==> src/rtl/scompliment_pkg.sv <==
// Shared definitions for the serial two's-complement link: state encoding and default word width.
package scompliment_pkg;

    localparam int unsigned WIDTH_DEFAULT = 4;

    typedef enum logic {
        ST_IDLE  = 1'b0,
        ST_SHIFT = 1'b1
    } state_e;

endpackage

==> src/rtl/scompliment_bitcell.sv <==
// Serial two's-complement bit cell: copy bits up to and including the first 1, invert after it.
module scompliment_bitcell (
    input  logic clk,
    input  logic set,
    input  logic clr_first,
    input  logic en,
    input  logic sin,
    output logic b
);

    logic seen_one_q;
    logic seen_eff;

    // A word-start bit must not see the previous word's history.
    assign seen_eff = clr_first ? 1'b0 : seen_one_q;
    assign b        = seen_eff ? ~sin : sin;

    always_ff @(posedge clk) begin
        if (set) begin
            seen_one_q <= 1'b0;
        end else if (en) begin
            seen_one_q <= seen_eff | sin;
        end
    end

endmodule

==> src/rtl/scompliment_rx.sv <==
// Receive end of the serial two's-complement link: re-complements the LSB-first stream and
// deserialises it into a parallel word with a one-cycle valid pulse.
module scompliment_rx
    import scompliment_pkg::*;
#(
    parameter int unsigned WIDTH = WIDTH_DEFAULT
) (
    input  logic             clk,
    input  logic             set,
    input  logic             sin,
    input  logic             sin_valid,
    input  logic             sin_first,
    output logic [WIDTH-1:0] dout,
    output logic             dout_valid,
    output logic             busy,
    output logic             frame_err
);

    localparam int unsigned CNT_W = $clog2(WIDTH);
    localparam logic [CNT_W-1:0] LAST_CNT = CNT_W'(WIDTH - 1);

    state_e           state_q, state_d;
    logic [CNT_W-1:0] cnt_q, cnt_d;
    // Only WIDTH-1 bits are stored; the last bit goes straight into dout.
    logic [WIDTH-2:0] shreg_q, shreg_d;
    logic [WIDTH-1:0] dout_q, dout_d;
    logic             dout_valid_q, dout_valid_d;
    logic             frame_err_q, frame_err_d;
    logic             accept;
    logic             b;
    logic [WIDTH-1:0] shifted;

    assign accept  = sin_valid & ((state_q == ST_SHIFT) | sin_first);
    assign shifted = {b, shreg_q};

    scompliment_bitcell u_bitcell (
        .clk       (clk),
        .set       (set),
        .clr_first (sin_first),
        .en        (accept),
        .sin       (sin),
        .b         (b)
    );

    always_comb begin
        state_d      = state_q;
        cnt_d        = cnt_q;
        shreg_d      = shreg_q;
        dout_d       = dout_q;
        dout_valid_d = 1'b0;
        frame_err_d  = 1'b0;
        case (state_q)
            ST_IDLE: begin
                if (sin_valid && sin_first) begin
                    shreg_d = shifted[WIDTH-1:1];
                    cnt_d   = CNT_W'(1);
                    state_d = ST_SHIFT;
                end
            end
            ST_SHIFT: begin
                if (sin_valid) begin
                    shreg_d = shifted[WIDTH-1:1];
                    if (sin_first) begin
                        frame_err_d = 1'b1;
                        cnt_d       = CNT_W'(1);
                    end else if (cnt_q == LAST_CNT) begin
                        dout_d       = shifted;
                        dout_valid_d = 1'b1;
                        cnt_d        = '0;
                        state_d      = ST_IDLE;
                    end else begin
                        cnt_d = cnt_q + CNT_W'(1);
                    end
                end
            end
            default: state_d = ST_IDLE;
        endcase
    end

    always_ff @(posedge clk) begin
        if (set) begin
            state_q      <= ST_IDLE;
            cnt_q        <= '0;
            shreg_q      <= '0;
            dout_q       <= '0;
            dout_valid_q <= 1'b0;
            frame_err_q  <= 1'b0;
        end else begin
            state_q      <= state_d;
            cnt_q        <= cnt_d;
            shreg_q      <= shreg_d;
            dout_q       <= dout_d;
            dout_valid_q <= dout_valid_d;
            frame_err_q  <= frame_err_d;
        end
    end

    assign dout       = dout_q;
    assign dout_valid = dout_valid_q;
    assign frame_err  = frame_err_q;
    assign busy       = (state_q == ST_SHIFT);

endmodule

==> config.mk <==
export PLATFORM = asap7
export DESIGN_NAME = scompliment_rx
export DESIGN_NICKNAME = d
export VERILOG_FILES = /design/src/rtl/scompliment_pkg.sv /design/src/rtl/scompliment_bitcell.sv /design/src/rtl/scompliment_rx.sv
export SDC_FILE = /design/constraint.sdc
export NUM_CORES = 1
export LEC_CHECK = 0
export BUFFER_PORTS_ARGS = -buffer_cell BUFx2_ASAP7_75t_R
export CAP_MARGIN = 20
export CORE_MARGIN = 1
export CORE_UTILIZATION = 35
export CORNER = BC
export DETAILED_ROUTE_END_ITERATION = 8
export GPL_ROUTABILITY_DRIVEN = 0
export PLACE_DENSITY = 0.6
export SETUP_SLACK_MARGIN = 30.0
export SLEW_MARGIN = 25
export SYNTH_ARGS = -nofsm -noshare
export SYNTH_HDL_FRONTEND = slang
export SYNTH_HIERARCHICAL = 1
export SYNTH_MINIMUM_KEEP_SIZE = 0
export SYNTH_SLANG_ARGS = --single-unit
==> constraint.sdc <==
# times in ps, capacitances in fF
create_clock -name clk -period 270 [get_ports clk]
set_input_delay 27 -clock clk [delete_from_list [all_inputs] [get_ports clk]]
set_output_delay 27 -clock clk [all_outputs]
set_load 5 [all_outputs]
-- Word level (Yosys, flattened, before mapping)
Index checks and enable logic that the tools add are counted.
- register bits: 13
- input port bits: 5
- output and inout port bits: 7
- add/sub/neg operators: 1
- equal/unequal tests: 3
- mux-type cells: 17
- bitwise gates (word level): 7
- reductions and logical operators: 5
- operator list (operator ; count):
    $mux W1 ; 8
    $mux W2 ; 4
    $mux W3 ; 2
    $pmux W3 S2 ; 1
    $ne A2 B2 Y1 const B ; 2
    $not A1 Y1 ; 4
    $pmux W2 S2 ; 1
    $reduce_and A4 Y1 ; 1
    $reduce_or A4 Y1 ; 1
    $reduce_or A3 Y1 ; 1
    $add A2 B1 Y2 const B ; 1
    $eq A2 B2 Y1 const B ; 1
    $or A1 B1 Y1 ; 2
    $pmux W1 S2 ; 1
    $reduce_and A2 Y1 ; 1
    $and A1 B1 Y1 ; 1
    $logic_and A1 B1 Y1 ; 1

-- Logic depth before layout (Yosys ltp)
Gate-level depths: netlist of run 1.
- depth after elaboration: 5
- depth in mapped cells: 5
- mapped depth without buffers: 5

-- By module
Netlist of run 1, hierarchy kept.
- by module, submodules not included (module ; times used ; cells each ; area an instance (µm²) ; sequential area each (µm²)):
    scompliment_rx ; 1 ; 56 ; 7.713 ; 3.499
    scompliment_bitcell ; 1 ; 6 ; 0.846 ; 0.292

-- Least setup slack after synthesis of run 1
Ideal clock, no wire load.
- kind: register -> register
- start point: register state_q (netlist: busy)
- end point: register dout_q[0] (netlist: dout[0])
- setup time: 15.1 ps
- arrival: 113.4 ps
- data required time: 254.9 ps
- slack: 141.6 ps
- stages on the path, launching flop included: 4
- buffers on the path: 0
- clock period less this slack: 128.4 ps
- path through: DFFHQNx1 > NOR2x1 > AND5x2 > AO22x2
- word-level cells in the longest chain between the ends: 1
- ends and longest elaborated chain (what ; RTL line ; RTL):
    from (decl) ; scompliment_rx.sv:22 ; state_e state_q, state_d;
    from (signal assigned) ; scompliment_rx.sv:89 ; state_q <= state_d;
    $reduce_and A4 Y1 (no line) ; - ;
    to (signal assigned) ; scompliment_rx.sv:92 ; dout_q <= dout_d;
    to (decl) ; scompliment_rx.sv:26 ; logic [WIDTH-1:0] dout_q, dout_d;
No other way between the ends.
A chain may end at the register's enable or synchronous reset.

-- Final worst setup path of run 1
- start point: register state_q (netlist: busy)
- end point: output busy
- RTL lines (what ; RTL line ; RTL):
    to (decl) ; scompliment_rx.sv:15 ; output logic busy,
No word-level cell between the ends.

==> results of run 1 <==
[worst paths after layout]
path | startpoint | end | slack, ps
min reg2reg | shreg_q[0] | shreg_q[0] | 41
max reg2reg | busy | u_bitcell/seen_one_q | 136
max | busy | busy | 115
min | sin | u_bitcell/seen_one_q | 12
[placed cells by master, fill, tap and decap left out]
cell,count
AO21x1,3
OR5x1,1
INVx4,1
OR4x2,2
INVx1,16
OA211x2,4
NAND2x1,1
BUFx12,1
AO22x2,4
NOR2x1,5
AND3x1,2
AOI211x1,5
OR2x2,1
XNOR2x1,1
AND5x2,1
AOI21x1,1
BUFx2,14
DFFHQNx1,13
[cells by family after synthesis]
kind of cell              count (synthesis)  share of synthesized area
xor gates and xnor gates                  1                     0.0204
DFF                                      13                      0.443
and+or+nand+nor                          13                      0.167
buffers and inverters                    18                      0.101
AOI/OAI and AO/OA                        17                      0.269
[per-layer routing]
metal  up-vias  GRT usage  wire length (um)
M1         236          -                 -
M2         272     0.0774                53
M3          23     0.0627                54
M4           8     0.0221                12
M5           0     0.0165                 4
M6           0          0                 0
M7           -          0                 0
[power by group through the flow]
stage / Combinational, mW / Sequential (mW) / Clock, mW
floorplan: 0.0116 / 0.0805 / 0
global placement: 0.0157 / 0.0809 / 0
detailed placement: 0.0157 / 0.0809 / 0
CTS: 0.0158 / 0.0782 / 0.0653
global route: 0.0165 / 0.0783 / 0.0680
finish: 0.0157 / 0.0782 / 0.0644
[sequential cells by signal, indices dropped and copies added (netlist names)]
register,cells
dout,4
shreg_q,3
cnt_q,2
busy,1
dout_valid,1
frame_err,1
u_bitcell/seen_one_q,1
[per-stage QoR]
stage                     area [um2]  utilization  hold WS [ps]  setup WS (ps)
after floorplan                 8.56            -          21.7            142
after global placement          10.3        0.433          40.8            124
after detailed placement        10.3        0.433          41.1            123
after CTS                       10.8        0.452          11.9            115
after global routing            10.8        0.452          11.3            109
final                           10.8        0.452          12.3            115
[worst min-delay path, cell delays in order]
cell     delay [ps]
BUFx2            13
NAND2x1           8
AOI21x1           7
[layout make-up]
class                           instances  share of cell area
Clock buffer                            4              0.0419
Multi-Input combinational cell         31               0.362
Inverter                               17              0.0730
Timing Repair Buffer                   11              0.0743
Sequential cell                        13               0.351
Tap cell                               36              0.0973
==> impl_metrics.ini, run 1 <==
[min_path]
hold_class = in -> reg
hold_depth = 3

[drt]
drcViolationCount = 0
vias = 539
antenna_left = 0
wl_per_cell_um = 1.12
vias_per_cell = 4.81
firstDrtPassIters = 3
drt-initial-drc-count = 29
wl_um = 125

[clock_tree]
clockRootBuffer = BUFx2
cts_buffer_depth = 2
postCtsSetupRepairBufs = 0
clkTransAtPathRegs_ps = 18
clock_sinks = 13
cts_tree = done
ctsResizeCount = 0
holdBufCountCts = 0
cts-buffers-inserted = 3
clock_latency_ps = 31
h-tree-depth = 1

[floorplan]
io_pins = 12
num_rows = 18
die_area_um2 = 48.2
coreArea_um2 = 23.9
fp.dieH_um = 6.94
dieWidth_um = 6.94
start_util = 0.358

[sta]
fmax_ghz = 6.44
tightest_slew_ps = 46.7
period_minus_slack_ps = 155
finClkSkew_ps = 2.25
fin_crit_sh = 0.575
rsz0062_at_grt = false
maxSlewViolCount = 0
slew_headroom = 0.854
tns_ps = 0
setup_viol = 0
finalHoldViolations = 0

[cells_and_area]
multi_input_area_um2 = 3.91
final_cells = 112
diodes = 0
register_area_um2 = 3.79
layout-drive-gt1-share = 0.368
fillers = 127
syn2layout_area_growth_pct = 26.1
layout.nets = 82

[worst_setup_path]
crit_slowest_cell = DFFHQNx1
critical_path_arrival_ps = 128
required_ps = 243
endpoint_kind = output port
worst_r2r_path_depth = 4
worst_path_largest_cell_delay_ps = 51
path_max_fanout = 6
cp-start-kind = flop
crit_chain = INVx1 -> BUFx2
critical_path_class = reg -> out
critPathBufInv = 2
cp.depth = 2
path_delay_family = flip-flops

[place]
port_buffers = 11
post-place-cells = 108
dp_hpwl_um = 95.7

[logic_synthesis]
synth_flop_cell = DFFHQNx1
ys_types = 17
netlist.area_leader.share = 0.443
synth_most_common_cell = INVx1
netlist_area_um2 = 8.56
synthTopCellsByCount = 16 x INVx1, 13 x DFFHQNx1, 5 x AOI211x1, 5 x NOR2x1
synthTopCellsByArea = DFFHQNx1 44%, AOI211x1 10%, INVx1 8.2%
synth_seq_cells = 13
ys_seq_area_frac = 0.443
syn_inst = 62
postSynth.asyncResetShare = 0
syn_nets = 67
synth_area_leader_cell = DFFHQNx1
yosysWarnings = 33
synth.avg_cell_area_um2 = 0.138

[pwr]
powerDensity_mw_per_mm2 = 14700
p_leak_nw = 5.55
p_sw_frac = 0.231
switchingPower_mw = 0.0366
p_clk_frac = 0.407
comb_power_share = 0.099
power_mw = 0.158
max-vdd-ir-drop_mv = 4.34
pwr-share-seq = 0.494
intPower_mw = 0.122

[global_routing]
grt_max_degree = 13
grt_pass1_vias = 541
grt.overflow.total = 0
grt_pass1_wl_um = 223
track_usage = 0.0359

[run]
maxCapViolCount = 0

[run_status]
outcome = finished, final reports clean
(Power assumes the default switching activity.)
==> inputs of run 2 (changes only) <==
- PLACE_DENSITY: 0.6 -> 0.62
- clock period: 270 -> 129 ps (I/O delays scaled with it)
==> run 2 against run 1 <==
  * The run now ends with setup timing unresolved
  * Hold slack got worse by 11 ps
  * First-iteration DRC count decreased by 69%
  * Via count increased by 15%
  * Wire length increased by 8.8%
  * Final cell count increased by 13%
  * Clock power increased by 42%
  * Non-clock buffer count increased by 14
  * Sequential power increased by 110%
  * Largest power group unchanged
  * Highest routed layer unchanged
==> impl_metrics.ini, run 2 (synthesis gave the netlist of run 1 again) <==
[run_status]
outcome = complete, but fails checks
violations = setup timing

[place]
port_buffers = 11
post-place-cells = 112
dp_hpwl_um = 105
pre_cts_ws_ps = 2.93
placed_area_um2 = 10.7

[sta]
period_minus_slack_ps = 133
finalHoldViolations = 0
finClkSkew_ps = 2.53
tns_ps = -13.7
tightest_slew_ps = 31.8
fin_ws_ps = -3.58
fmax_ghz = 7.54
holdWs_ps = 1.45
slew_headroom = 0.901
maxSlewViolCount = 0
setup_viol = 4
fin_crit_sh = 1.03
rsz0062_at_grt = true

[clock_tree]
cts-buffers-inserted = 3
h-tree-depth = 1
clock_latency_ps = 31
clkTransAtPathRegs_ps = 19
clockRootBuffer = BUFx2
cts_buffer_depth = 2
cts_tree = done
clock_sinks = 13

[cells_and_area]
syn2layout_area_growth_pct = 43.1
largest_reg_flops = 4
fillers = 131
final_core_util = 0.513
final_cells = 126
layout.nets = 96
final_common_cell = BUFx3
final_area_um2 = 12.2
layout_common_cells = 16 x BUFx3, 14 x INVx1, 12 x DFFHQNx1
diodes = 0
layout-drive-gt1-share = 0.511

[worst_setup_path]
crit_slowest_cell = DFFHQNx2
critical_path_arrival_ps = 161
endpoint_kind = flop
critPathBufInv = 1
required_ps = 158
reg2reg_slack_ps = -4
crit_chain = BUFx6f -> OR5x1 -> AO22x2
worst_path_largest_cell_delay_ps = 46
path_max_fanout = 5
path_delay_family = flip-flops
critical_path_class = reg -> reg
cp-start-kind = flop

[drt]
wl_um = 136
vias_per_cell = 4.90
wirelength_m2_um = 55
vias = 618
antenna_left = 0
firstDrtPassIters = 2
drcViolationCount = 0
wl_per_cell_um = 1.08
m4_length_um = 14
wl_m3_um = 64
drt-initial-drc-count = 9

[global_routing]
grt_max_degree = 12
grt_pass1_wl_um = 232
grt_pass1_vias = 579
grt.overflow.total = 0
track_usage = 0.0377

[pwr]
max-vdd-ir-drop_mv = 7.91
powerDensity_mw_per_mm2 = 24700
power_mw = 0.303
p_leak_nw = 7.59

[floorplan]
num_rows = 18
fp.dieH_um = 6.94
start_util = 0.358
coreArea_um2 = 23.9
io_pins = 12
dieWidth_um = 6.94
die_area_um2 = 48.2

[run]
maxCapViolCount = 0

[min_path]
hold_class = in -> reg
run 2: changes by cell type in the layout (fill, tap and decap cells not counted), moves of 2 or more:
cell    delta
INVx1      -2
BUFx3     +16
BUFx2      -5
BUFx6f     +4
run 2: cell type report:
class / count / area (um2) / area share
clock buffers: 4 / 0.292 / 0.0238
multi-input cells: 31 / 3.92 / 0.320
repair buffers: 25 / 2.35 / 0.192
inverters: 17 / 0.831 / 0.0679
flip-flops and latches: 13 / 3.81 / 0.311
well taps: 36 / 1.05 / 0.0857
run 2: tightest hold or removal path, stage by stage:
cell	delay, ps
BUFx2	11
INVx1	7
AND3x1	12
run 2: report_power, final:
group	switching (mW)	internal, mW
Combinational	0.0237	0.0242
Sequential	0.00475	0.159
Clock	0.0504	0.0413
Total	0.0789	0.224
run 2: worst paths after layout:
kind,start,to,depth (start not counted)
hold / removal,set,busy,3
hold reg to reg,shreg_q[0],shreg_q[0],1
setup reg to reg,busy,dout[3],3
setup / recovery,busy,dout[3],3
run 2: timing repair:
| item | in CTS | in global routing |
|---|---|---|
| endpoints found under the hold margin | 1 | 0 |
| hold buffers | 1 | 0 |
| gates resized for setup | 14 | 1 |
| setup endpoints to repair | 19 | 20 |
| setup buffers | 6 | 3 |
| pin swaps | 3 | 6 |
| cloned | 0 | 0 |
run 2: routing by layer:
metal | vias to the layer above | GRT usage | share of wire
M1 | 265 | - | -
M2 | 314 | 0.0780 | 0.40
M3 | 36 | 0.0724 | 0.47
M4 | 3 | 0.0264 | 0.10
M5 | 0 | 0.00870 | 0.0074
M6 | 0 | 0 | 0
M7 | - | 0 | 0
